### config.mk
export PLATFORM = asap7
export DESIGN_NAME = lock_supervisor
export DESIGN_NICKNAME = d
export VERILOG_FILES = /design/src/rtl/lock_pkg.sv /design/src/rtl/lock_timer.sv /design/src/rtl/lock_supervisor.sv
export SDC_FILE = /design/constraint.sdc
export NUM_CORES = 1
export LEC_CHECK = 0
export ABC_AREA = 1
export BUFFER_PORTS_ARGS = -buffer_cell BUFx4_ASAP7_75t_R
export CAP_MARGIN = 20
export CORE_MARGIN = 1.5
export CORE_UTILIZATION = 39
export CORNER = BC
export DETAILED_ROUTE_END_ITERATION = 8
export PLACE_DENSITY = 0.67
export SETUP_SLACK_MARGIN = 5.0
export SLEW_MARGIN = 20
export SYNTH_ARGS = -nofsm -noshare
export SYNTH_HDL_FRONTEND = slang
export SYNTH_SLANG_ARGS = --single-unit
### constraint.sdc
# times in ps, capacitances in fF
create_clock -name clk5 -period 450 [get_ports clk5]
set_clock_uncertainty 10 [all_clocks]
set_input_delay 67.5 -clock clk5 [delete_from_list [all_inputs] [get_ports clk5]]
set_output_delay 67.5 -clock clk5 [all_outputs]
set_load 1 [all_outputs]
### src/rtl/lock_pkg.sv
// Shared definitions for the keypad lock: supervisor state encoding and the
// keycode constants used by the code FSM.
package lock_pkg;

  typedef enum logic [1:0] {
    LOCKED  = 2'd0,
    OPEN    = 2'd1,
    LOCKOUT = 2'd2,
    ALARM   = 2'd3
  } lock_state_e;

  localparam logic [3:0] KEY_CLEAR = 4'hA;
  localparam logic [3:0] KEY_ENTER = 4'hB;

endpackage

### src/rtl/lock_timer.sv
// Loadable down-counter shared by the supervisor's timed states; it holds at
// zero and reports expiry while the count is zero.
module lock_timer #(
  parameter int W = 8
) (
  input  logic         clk5,
  input  logic         reset,
  input  logic         load,
  input  logic [W-1:0] load_value,
  output logic         expired
);

  logic [W-1:0] count_q, count_d;

  always_comb begin
    count_d = count_q;
    if (load) begin
      count_d = load_value;
    end else if (count_q != '0) begin
      count_d = count_q - W'(1);
    end
  end

  always_ff @(posedge clk5) begin
    if (reset) begin
      count_q <= '0;
    end else begin
      count_q <= count_d;
    end
  end

  assign expired = (count_q == '0);

endmodule

### src/rtl/lock_supervisor.sv
// Supervisor above the keypad code FSM: owns the lock actuator, enforces the
// bad-attempt lockout via override, auto-relocks, and latches an alarm.
module lock_supervisor
  import lock_pkg::*;
#(
  parameter int MAX_ATTEMPTS   = 3,
  parameter int LOCKOUT_CYCLES = 150,
  parameter int RELOCK_CYCLES  = 50,
  parameter int MAX_LOCKOUTS   = 2
) (
  input  logic       clk5,
  input  logic       reset,
  input  logic       lock_pulse,
  input  logic       attempt_pulse,
  input  logic       new_key,
  input  logic       alarm_ack,
  output logic       override,
  output logic       lock_open,
  output logic       alarm,
  output logic [3:0] bad_count,
  output logic [2:0] lockout_count
);

  localparam int TMAX = (LOCKOUT_CYCLES > RELOCK_CYCLES) ? LOCKOUT_CYCLES : RELOCK_CYCLES;
  localparam int TW   = $clog2(TMAX + 1);

  localparam logic [TW-1:0] RELOCK_LOAD  = TW'(RELOCK_CYCLES - 1);
  localparam logic [TW-1:0] LOCKOUT_LOAD = TW'(LOCKOUT_CYCLES - 1);

  lock_state_e state_q, state_d;
  logic [3:0]  bad_q, bad_d;
  logic [2:0]  lockouts_q, lockouts_d;
  logic        recover_q, recover_d;

  logic          timer_load;
  logic [TW-1:0] timer_value;
  logic          timer_expired;

  logic [3:0] bad_inc;
  logic [2:0] lockouts_inc;
  logic       attempts_hit;
  logic       lockouts_hit;

  lock_timer #(.W(TW)) u_timer (
    .clk5       (clk5),
    .reset      (reset),
    .load       (timer_load),
    .load_value (timer_value),
    .expired    (timer_expired)
  );

  // Saturating increments; limits are compared against the post-increment value.
  assign bad_inc      = (bad_q == 4'hF) ? bad_q : bad_q + 4'd1;
  assign lockouts_inc = (lockouts_q == 3'h7) ? lockouts_q : lockouts_q + 3'd1;
  assign attempts_hit = (bad_inc == 4'(MAX_ATTEMPTS));
  assign lockouts_hit = (({1'b0, lockouts_q} + 4'd1) == 4'(MAX_LOCKOUTS));

  always_ff @(posedge clk5) begin
    if (reset) begin
      state_q    <= LOCKED;
      bad_q      <= '0;
      lockouts_q <= '0;
      recover_q  <= 1'b0;
    end else begin
      state_q    <= state_d;
      bad_q      <= bad_d;
      lockouts_q <= lockouts_d;
      recover_q  <= recover_d;
    end
  end

  always_comb begin
    state_d     = state_q;
    bad_d       = bad_q;
    lockouts_d  = lockouts_q;
    recover_d   = 1'b0;
    timer_load  = 1'b0;
    timer_value = RELOCK_LOAD;
    case (state_q)
      LOCKED: begin
        // lock_pulse has priority; a coincident attempt_pulse is dropped.
        if (lock_pulse) begin
          state_d     = OPEN;
          timer_load  = 1'b1;
          timer_value = RELOCK_LOAD;
          bad_d       = '0;
          lockouts_d  = '0;
        end else if (attempt_pulse) begin
          bad_d = bad_inc;
          if (attempts_hit) begin
            lockouts_d = lockouts_inc;
            if (lockouts_hit) begin
              state_d = ALARM;
            end else begin
              state_d     = LOCKOUT;
              timer_load  = 1'b1;
              timer_value = LOCKOUT_LOAD;
            end
          end
        end
      end
      OPEN: begin
        if (lock_pulse) begin
          state_d = LOCKED;
        end else if (new_key) begin
          timer_load  = 1'b1;
          timer_value = RELOCK_LOAD;
        end else if (timer_expired) begin
          state_d = LOCKED;
        end
      end
      LOCKOUT: begin
        if (timer_expired) begin
          state_d = LOCKED;
          bad_d   = '0;
        end
      end
      ALARM: begin
        if (alarm_ack) begin
          state_d    = LOCKED;
          bad_d      = '0;
          lockouts_d = '0;
        end
      end
      default: begin
        state_d   = LOCKED;
        recover_d = 1'b1;
      end
    endcase
  end

  always_comb begin
    override      = (state_q == LOCKOUT) || (state_q == ALARM) || recover_q;
    lock_open     = (state_q == OPEN);
    alarm         = (state_q == ALARM);
    bad_count     = bad_q;
    lockout_count = lockouts_q;
  end

endmodule

=== Word-level counts from Yosys, hierarchy flattened ===
Cells that the tools add are included.

* Register bits: 17
* Bits of input ports: 6
* Output and inout port bits: 10
* Logic and storage cells: 66

* $add $sub $neg: 4
* Eq/ne operators: 13
* Muxes and demuxes: 35
* Reductions and logical operators: 10

{| class="wikitable"
|+ Operators with widths
! cell !! count
|-
| $mux W8 || 7
|-
| $mux W4 || 5
|-
| $mux W3 || 5
|-
| $mux W2 || 7
|-
| $ne A3 B3 Y1 const B || 4
|-
| $pmux W4 S3 || 1
|-
| $eq A4 B2 Y1 const B || 2
|-
| $logic_not A8 Y1 || 1
|-
| $pmux W2 S4 || 1
|-
| $reduce_and A4 Y1 || 2
|-
| $reduce_bool A8 Y1 || 1
|-
| $sub A8 B1 Y8 const B || 1
|-
| $mux W1 || 7
|-
| $pmux W3 S2 || 1
|-
| $reduce_and A5 Y1 || 1
|-
| $add A3 B1 Y4 const B || 1
|-
| $add A4 B1 Y4 const B || 1
|-
| $eq A2 B2 Y1 const B || 2
|-
| $eq A4 B4 Y1 const B || 1
|-
| $ne A2 B2 Y1 const B || 2
|-
| $reduce_bool A2 Y1 || 2
|-
| $add A3 B1 Y3 const B || 1
|-
| $eq A3 B3 Y1 const B || 1
|-
| $reduce_bool A3 Y1 || 1
|-
| 4 further kinds || 4
|}

=== Logic depth before layout (Yosys ltp) ===
Gate-level depths: netlist of run 1.

* Word-level depth: 8
* Gate-level depth with buffers: 8
* Gate-level depth less buffers: 8

=== Modules after synthesis ===
From an unflattened synthesis of run 1, not the netlist that was laid out.

* Cell total of the unflattened synthesis: 181
* Area, all modules: 21.112 µm²

{| class="wikitable"
|+ Modules (own cells, without submodules)
! module !! instances !! cells an instance !! area each (µm²) !! sequential area each (µm²)
|-
| lock_supervisor || 1 || 112 || 12.583 || 2.624
|-
| lock_timer || 1 || 69 || 8.529 || 2.333
|}

=== Worst setup path before layout of run 1 ===
OpenSTA, ideal clock, no wires.

* Path kind: input port to flip-flop
* From: input port lock_pulse
* To: register lockouts_q[2] (netlist: lockout_count[2])
* Library setup time: 14.9 ps
* Arrival time: 165.1 ps
* Required time: 425.1 ps
* Slack: 260.0 ps
* Cell stages on the path: 7
* Path buffers: 0
* Cell sequence: INVx2 AND3x1 NAND2x1 NAND2x1 INVx1 AO21x1 AOI21x1

* Longest elaborated chain between the ends: 2
* Elaborated cells between the ends (all ways): 6
* Classes of those cells: eq/ne: 3; mux: 2; reduce/logical: 1

{| class="wikitable"
|+ RTL lines
! what !! line !! text
|-
| start, declared || lock_supervisor.sv:13 || <nowiki>input logic lock_pulse,</nowiki>
|-
| $ne A3 B3 Y1 (no line) or $mux W3 (tied branches) || -- ||
|-
| $reduce_and A5 Y1 (no line) or $pmux W3 S2 (tied branches) || -- ||
|-
| end signal, assigned || lock_supervisor.sv:67 || <nowiki>lockouts_q <= lockouts_d;</nowiki>
|-
| end, declared || lock_supervisor.sv:32 || <nowiki>logic [2:0] lockouts_q, lockouts_d;</nowiki>
|}

Several ways; a longest one is shown, not always the timed one.
A chain may end at the register's enable or synchronous reset.

=== Final worst setup path of run 1 ===
* From: register state_q[1]
* To: output port lock_open

* Longest elaborated chain between the ends: 1

{| class="wikitable"
|+ RTL lines
! what !! line !! text
|-
| start, declared || lock_supervisor.sv:30 || <nowiki>lock_state_e state_q, state_d;</nowiki>
|-
| start signal, assigned || lock_supervisor.sv:65 || <nowiki>state_q <= state_d;</nowiki>
|-
| $eq A2 B1 Y1 || lock_supervisor.sv:134 || <nowiki>lock_open = (state_q == OPEN);</nowiki>
|-
| end, declared || lock_supervisor.sv:18 || <nowiki>output logic lock_open,</nowiki>
|}

Every way passes these cells.

==> results of run 1 <==
## flip-flops by register name (all words and copies together), names as in the netlist
| signal | count |
|---|---|
| state_q | 2 |
| u_timer.count_q | 8 |
| lockout_count | 3 |
| bad_count | 4 |
## cell type report
| class | count | area (sq um) |
|---|---|---|
| Multi-Input combinational cell | 99 | 11.9 |
| Tap cell | 50 | 1.46 |
| Fill cell | 254 | 24.9 |
| Inverter | 24 | 1.24 |
| Clock buffer | 4 | 0.292 |
| Timing Repair Buffer | 15 | 1.53 |
| Sequential cell | 17 | 4.96 |
## per-stage QoR
step / cells / setup WS (ps)
after floorplan: 142 / 260
after global placement: 205 / 232
after detailed placement: 205 / 230
after CTS: 209 / 215
after global routing: 209 / 211
final: 209 / 216
## per-layer routing
layer	track usage (%)	share of wire, %
M2	8.96	40
M3	8.18	49
M4	1.77	7.4
M5	0.936	2.9
M6	0	0
M7	0	0
## worst min-delay path by stage
stage | slack (ps) | depth (start not counted) | endpoint
after floorplan | 34 | 2 | lockout_count[2]$_SDFFE_PP0P_
after global placement | 36 | 2 | lockout_count[2]$_SDFFE_PP0P_
after detailed placement | 36 | 2 | lockout_count[2]$_SDFFE_PP0P_
after CTS | 37 | 2 | lockout_count[2]$_SDFFE_PP0P_
after global routing | 39 | 2 | lockout_count[2]$_SDFFE_PP0P_
final | 37 | 2 | lockout_count[2]$_SDFFE_PP0P_
## critical path, cell delays in order (launching register included)
cell,delay (ps)
DFFHQNx1,69
INVx8,13
NOR2x2,15
BUFx4,25
## cells by family (layout without fill, tap and decap cells)
logic type,count (synthesis),count (layout)
xor+xnor,8,8
compound gates,40,40
buf+inv,26,43
simple gates,51,51
flops,17,17
## layout by cell type, fill, tap and decap left out, types with 2 or more instances in the layout
cell      synthesis  routed
INVx1            18      18
BUFx4             0      15
AND3x1            6       6
AND4x2            3       3
DFFHQNx1         17      17
AND2x2            3       3
NAND2x2           2       2
BUFx2             1       4
XNOR2x2           4       4
NAND2x1          10      10
XOR2x2            4       4
NAND3x2           2       2
OA21x2            3       3
INVx2             4       4
AO21x1            6       6
NAND3x1           6       6
OAI21x1          13      13
NOR2x2            4       4
NOR2x1            9       9
AOI21x1          17      17
OR4x1             3       3
## power groups by stage
stage               combinational, W  clock [W]  sequential, W
floorplan                   0.000174          0       0.000105
global placement            0.000188          0       0.000108
detailed placement          0.000190          0       0.000109
CTS                         0.000191  0.0000304       0.000106
global route                0.000197  0.0000322       0.000107
finish                      0.000189  0.0000301       0.000106
==> impl_metrics.toml, run 1 <==
[global_route]
grt_pass1_wl_um = 533
overflow = 0
grtUsageTotal_pct = 4.11
grt_max_degree = 13
first_global_vias = 1164

[drt]
firstDrtPassIters = 2
dr_wl_m4_um = 23
wire_per_inst_um = 1.48
drt-m2-wl_um = 124
wl_um = 309
drtIter0Drc = 6
ant_nets = 0
viasPerCell = 5.79
via_count = 1210
drc = 0
dr_wl_m3_um = 151

[setup_path]
reg2reg_depth = 7
startpoint = "state_q[1]$_SDFFE_PP0P_"
r2r_slack_ps = 246
worstSetupStartpointType = "flip-flop"
crit_fanout = 6
required_ps = 373
crit_path_end = "lock_open"
rr_startpoint = "state_q[1]$_SDFFE_PP0P_"
r2r-end = "state_q[0]$_SDFFE_PP0P_"
criticalPathCategory = "reg -> out"
worst_setup_path_end_kind = "output port"
arrival_ps = 157

[synthesis]
synth_commonest_cells = "INVx1 (18), AOI21x1 (17), DFFHQNx1 (17), OAI21x1 (13), NAND2x1 (10)"
yosys-top-cells-area = "DFFHQNx1 (27%), AOI21x1 (11%), OAI21x1 (8.2%), NAND3x1 (5.2%), NAND2x1 (4.7%)"
synth_top_cell_area_share_pct = 26.9
syn_inst = 142
synth_seq_cells = 17
yosysSeqAreaShare_pct = 26.9
yosysWarnings = 1
synthAdderAreaFrac_pct = 0
async_reset_ff_share_pct = 0
netlist_area_sq_um = 18.4
synth_compound_area_share_pct = 24.4
synth_comb_area_leader = "simple AND/OR/NAND/NOR gates"
synth_most_common_cell = "INVx1"
synth_top_area_cell = "DFFHQNx1"
synth.distinct_cells = 27
syn_area_per_cell_sq_um = 0.130
synth-main-ff-cell = "DFFHQNx1"
synthXorXnorAreaFrac_pct = 6.96
yosys.area_share.simple_pct = 33.2
syn-num-nets = 148

[power]
power_w = 0.000325
p_int_w = 0.000183
p_switching_w = 0.000142
p_clk_share_pct = 9.3
p_leak_nw = 13.0
sequentialPowerShare_pct = 32.6
p_comb_share_pct = 58.1
p_sw_share_pct = 43.7
ir_drop_v = 0.00213
p_per_area_nw_per_um2 = 15200

[sta]
relSlewSlack_pct = 76.3
fin_setup_tns_ps = 0
tightest_slew_ps = 75.9
slew_violations = 0
finalCritPeriodShare_pct = 52.1
fmax_ghz = 4.27
hold_viol = 0
rsz0062_at_grt = "false"
finalSetupViolCount = 0
finalCriticalPeriod_ps = 234
whs_ps = 37.3

[cells_and_area]
final_area_sq_um = 21.4
antennaDiodeCount = 0
fin_nets = 166
fin_util_pct = 46.2
area_delta_synth_final_pct = 16.0
layout-drive-gt1-share_pct = 32.7

[flow_run]
cap_violations = 0

[clocking]
clk_pin_slew_ps = 22
clk_latency_ps = 33
post_cts.repair.setup_buffers = 0
postCtsHoldBufs = 0
cts_sinks = 17
root_buffer = "BUFx2"
cts_buffer_depth = 2
cts-resized-gates = 0
tritoncts = "done"
cts_max_level = 1
cts_inserted_buffers = 3

[floorplan]
core_sq_um = 46.3
dieArea_sq_um = 97.5
die_w_um = 9.88
start_util_pct = 39.8
pin_count = 16
fp-row-count = 25
die_h_um = 9.88

[placed_design]
globalplace.congestion = 0.497
portBuffers = 15
placed_area_sq_um = 21.1
place_hpwl_um = 261

[min_path]
worstHoldStart = "lockout_count[2]$_SDFFE_PP0P_"
hold_class = "reg -> reg"

[run_status]
status = "completed"
Power figures use the tool's default switching activity.
==> inputs of run 2 (changes only) <==
--- a/config.mk
+++ b/config.mk
@@ -5,7 +5,7 @@
 export SDC_FILE = /design/constraint.sdc
 export NUM_CORES = 1
 export LEC_CHECK = 0
-export ABC_AREA = 1
+export ABC_AREA = 0
 export BUFFER_PORTS_ARGS = -buffer_cell BUFx4_ASAP7_75t_R
 export CAP_MARGIN = 20
 export CORE_MARGIN = 1.5
==> constraint.sdc (replaced) <==
# times in ps, capacitances in fF
create_clock -name clk5 -period 240 [get_ports clk5]
set_clock_uncertainty 10 [all_clocks]
set_input_delay 36 -clock clk5 [delete_from_list [all_inputs] [get_ports clk5]]
set_output_delay 36 -clock clk5 [all_outputs]
set_load 1 [all_outputs]
==> impl_metrics.toml, run 2 <==
[drt]
drc = 0
wire_per_inst_um = 1.49
viasPerCell = 6.16
ant_nets = 0
via_count = 1182
drtIter0Drc = 4
firstDrtPassIters = 2
wl_um = 287

[sta]
fin_ws_ps = 34.1
tightest_slew_ps = 65.1
fin_setup_tns_ps = 0
whs_ps = 5.50
fmax_ghz = 4.86
finalCritPeriodShare_pct = 85.8
slew_violations = 0
rsz0062_at_grt = "false"
hold_viol = 0
finalSetupViolCount = 0
relSlewSlack_pct = 79.6
finalCriticalPeriod_ps = 206

[floorplan]
core_sq_um = 39.6
fp-row-count = 23
die_w_um = 9.39
pin_count = 16
die_h_um = 9.39
start_util_pct = 40.3
dieArea_sq_um = 88.2

[synthesis]
yosysSeqAreaShare_pct = 31.1
synth-main-ff-cell = "DFFHQNx1"
netlist_area_sq_um = 15.9
synth_top_area_cell = "DFFHQNx1"
synth_commonest_cells = "DFFHQNx1 (17), INVx1 (15), NAND2x1 (10), OA21x2 (10)"
yosysWarnings = 1
synth_most_common_cell = "DFFHQNx1"
synth_top_cell_area_share_pct = 31.1
syn_inst = 132
yosys-top-cells-area = "DFFHQNx1 (31%), OA21x2 (6.4%), AOI21x1 (5.9%), NAND2x1 (5.5%), OA211x2 (5.1%)"
async_reset_ff_share_pct = 0
syn_area_per_cell_sq_um = 0.121
synth.distinct_cells = 27
synth_seq_cells = 17
syn-num-nets = 138

[clocking]
cts_max_level = 1
root_buffer = "BUFx2"
cts_inserted_buffers = 3
tritoncts = "done"
cts_buffer_depth = 2
cts_sinks = 17
postCtsHoldBufs = 0
post_cts.repair.setup_buffers = 0
clk_pin_slew_ps = 23
clk_latency_ps = 33
cts-resized-gates = 0

[min_path]
min_delay_worst_endpoint = "bad_count[0]$_SDFFE_PP0P_"
hold_depth = 2
hold_class = "in -> reg"
worstHoldStart = "reset"

[setup_path]
path_buf_inv = 2
criticalPathCategory = "reg -> out"
cpLargestDelayFamily = "flip-flops"
rr_startpoint = "state_q[0]$_SDFFE_PP0P_"
reg2reg_depth = 5
worst_setup_path_end_kind = "output port"
r2r-end = "lockout_count[2]$_SDFFE_PP0P_"
r2r_slack_ps = 39
path_cells = "INVx1, AND2x2, BUFx4"
worstSetupStartpointType = "flip-flop"
arrival_ps = 160
crit_cells = 3
cp_slowest_stage_delay_ps = 66
cp_slowest_cell = "DFFHQNx1"
required_ps = 194
crit_fanout = 10

[placed_design]
globalplace.congestion = 0.492
portBuffers = 15
place_hpwl_um = 226
dp_slack_ps = 36.1

[cells_and_area]
top_register = "u_timer.count_q"
largest_reg_flops = 8
antennaDiodeCount = 0
area_delta_synth_final_pct = 17.3
layout-drive-gt1-share_pct = 35.6
layout_commonest_cell = "DFFHQNx1"
mostFrequentLayoutCells = "DFFHQNx1 (17), INVx1 (15), BUFx4 (15), OA21x2 (10), NAND2x1 (10)"
fin_nets = 153

[run_status]
status = "completed"

[global_route]
grt_pass1_wl_um = 483
first_global_vias = 1133
grtUsageTotal_pct = 4.10
grt_max_degree = 12
overflow = 0

[power]
p_leak_nw = 12.1
p_per_area_nw_per_um2 = 17700
ir_drop_v = 0.00401

[flow_run]
cap_violations = 0
-- run 2: metal layers --
layer	GRT usage, %	wire (um)	part of all wire, %
M7	0	0	0
M6	0	0	0
M5	1.44	9	3.1
M4	1.57	24	8.4
M3	8.23	143	50
M2	8.68	109	38
-- run 2: kinds of logic after synthesis --
| family | after synthesis | share of synthesized area, % |
|---|---|---|
| compound gates | 38 | 26.4 |
| xor+xnor | 3 | 3.02 |
| buf+inv | 22 | 8.69 |
| flops | 17 | 31.1 |
| simple gates | 52 | 30.7 |
-- run 2: layout make-up --
| cell class | count | area [sq um] |
|---|---|---|
| timing repair buffer | 16 | 1.62 |
| clock buffer | 4 | 0.452 |
| tap | 46 | 1.34 |
| multi-input combinational | 93 | 9.59 |
| inverter | 16 | 0.729 |
| fill | 210 | 20.9 |
| sequential | 17 | 4.96 |
-- run 2: how the worst max path moves through the flow --
stage	from	to	slack, ps
after global routing	state_q[0]$_SDFFE_PP0P_	lock_open	29
after CTS	state_q[0]$_SDFFE_PP0P_	lock_open	35
after global placement	state_q[0]$_SDFFE_PP0P_	lockout_count[2]$_SDFFE_PP0P_	39
after floorplan	state_q[0]$_SDFFE_PP0P_	lockout_count[2]$_SDFFE_PP0P_	54
final	state_q[0]$_SDFFE_PP0P_	lock_open	34
after detailed placement	state_q[0]$_SDFFE_PP0P_	lockout_count[2]$_SDFFE_PP0P_	36
-- run 2: metrics by stage --
stage	total power, W	utilization (%)	area, sq um	instances
2_1_floorplan	0.000244	-	15.9	132
3_3_place_gp	0.000254	46.1	18.2	188
3_5_place_dp	0.000255	46.1	18.2	188
4_1_cts	0.000332	47.2	18.7	192
5_1_grt	0.000341	47.2	18.7	192
6_report	0.000331	47.2	18.7	192
-- run 2: worst reg2reg max path: cells and delay by family, from the launching register on --
family / cells / stage delay (ps)
flip-flops: 1 / 64
AND/OR/NAND/NOR: 2 / 50
AO/OA/AOI/OAI: 3 / 77
-- run 2: report_power, final --
part           leakage [nW]  internal [W]  switching, W
clock network         0.359     0.0000450     0.0000350
registers              2.77      0.000121     0.0000146
logic                  8.93     0.0000616     0.0000533
==> inputs of run 3 (changes only) <==
--- a/config.mk
+++ b/config.mk
@@ -12,7 +12,6 @@
 export CORE_UTILIZATION = 39
 export CORNER = BC
 export DETAILED_ROUTE_END_ITERATION = 8
-export PLACE_DENSITY = 0.67
 export SETUP_SLACK_MARGIN = 5.0
 export SLEW_MARGIN = 20
 export SYNTH_ARGS = -nofsm -noshare
==> impl_metrics.toml, run 3 (synthesis gave the netlist of run 2 again) <==
[setup_path]
cp_slowest_stage_delay_ps = 57
r2r_slack_ps = 40
required_ps = 194
path_cells = "BUFx3, NOR2x1, BUFx4"
cp_slowest_cell = "DFFHQNx1"
arrival_ps = 161
crit_fanout = 7
worstSetupStartpointType = "flip-flop"
worst_setup_path_end_kind = "output port"
criticalPathCategory = "reg -> out"

[floorplan]
die_w_um = 9.39
start_util_pct = 40.3
pin_count = 16
fp-row-count = 23
core_sq_um = 39.6
die_h_um = 9.39
dieArea_sq_um = 88.2

[power]
p_per_area_nw_per_um2 = 17800
power_w = 0.000332
p_leak_nw = 12.1
ir_drop_v = 0.00433

[drt]
viasPerCell = 6.10
drc = 0
via_count = 1172
drt-m2-wl_um = 119
ant_nets = 0
dr_wl_m3_um = 148
drtIter0Drc = 13
wire_per_inst_um = 1.54
wl_um = 296
dr_wl_m4_um = 18
firstDrtPassIters = 2

[global_route]
grtUsageTotal_pct = 4.36
grt_pass1_wl_um = 509
first_global_vias = 1139
grt_max_degree = 12
overflow = 0

[clocking]
clk_latency_ps = 33
post_cts.repair.setup_buffers = 0
postCtsHoldBufs = 0
cts_inserted_buffers = 3
cts_sinks = 17
clk_pin_slew_ps = 23
cts_max_level = 1
cts_buffer_depth = 2
tritoncts = "done"
root_buffer = "BUFx2"
cts-resized-gates = 0

[sta]
hold_viol = 0
finalCritPeriodShare_pct = 86.2
fmax_ghz = 4.83
relSlewSlack_pct = 79.9
finalSetupViolCount = 0
finalCriticalPeriod_ps = 207
tightest_slew_ps = 64.4
fin_setup_tns_ps = 0
fin_ws_ps = 33.1
rsz0062_at_grt = "false"
slew_violations = 0

[placed_design]
dp_slack_ps = 36.1
place_hpwl_um = 236
globalplace.congestion = 0.496
portBuffers = 15

[cells_and_area]
layout_commonest_cell = "DFFHQNx1"
top_register = "u_timer.count_q"
fin_nets = 153
largest_reg_flops = 8
layout-drive-gt1-share_pct = 35.6
antennaDiodeCount = 0
area_delta_synth_final_pct = 17.3
mostFrequentLayoutCells = "DFFHQNx1 (17), INVx1 (15), BUFx4 (15), OA21x2 (10), NAND2x1 (10)"

[min_path]
hold_class = "in -> reg"

[flow_run]
cap_violations = 0

[run_status]
status = "completed"
[run 3: cell counts in the layout (fill, tap and decap cells not counted)]
No cell type changed its count.
[run 3: worst max-delay path: cells and delay by family (launching register included)]
kind	cells	cell delay, ps
flops	1	57
buf+inv	2	51
simple gates	1	18
[run 3: final timing paths]
path | from | end | cells after the start
hold / removal | reset | u_timer.count_q[0]$_SDFFE_PP0P_ | 2
setup / recovery | state_q[1]$_SDFFE_PP0P_ | alarm | 3
setup reg to reg | state_q[0]$_SDFFE_PP0P_ | lockout_count[2]$_SDFFE_PP0P_ | 5
hold reg to reg | u_timer.count_q[7]$_SDFFE_PP0P_ | u_timer.count_q[7]$_SDFFE_PP0P_ | 2
[run 3: area by class of cell]
class | instances | area, sq um
flip-flops and latches | 17 | 4.96
inverters | 16 | 0.729
repair buffers | 16 | 1.62
multi-input cells | 93 | 9.59
fillers | 213 | 20.9
clock buffers | 4 | 0.452
well taps | 46 | 1.34
[run 3: layer usage]
layer / global-route usage, % / up-vias / part of all wire, %
M1: - / 489 / -
M2: 9.40 / 611 / 40
M3: 8.72 / 59 / 50
M4: 1.39 / 13 / 6.1
M5: 1.63 / 0 / 3.4
M6: 0 / 0 / 0
M7: 0 / - / 0
[run 3: metrics by stage]
stage / hold WS (ps) / std cells / utilization, % / cell area (sq um)
2_1_floorplan: 38.1 / 132 / - / 15.9
3_3_place_gp: 40.3 / 188 / 46.1 / 18.2
3_5_place_dp: 39.8 / 188 / 46.1 / 18.2
4_1_cts: 4.63 / 192 / 47.2 / 18.7
5_1_grt: 4.27 / 192 / 47.2 / 18.7
6_report: 5.02 / 192 / 47.2 / 18.7
[run 3: power breakdown]
part / leakage, nW / internal [W] / switching [W]
clock: 0.359 / 0.0000450 / 0.0000355
combinational: 8.93 / 0.0000616 / 0.0000537
sequential: 2.77 / 0.000121 / 0.0000146
total: 12.1 / 0.000228 / 0.000104
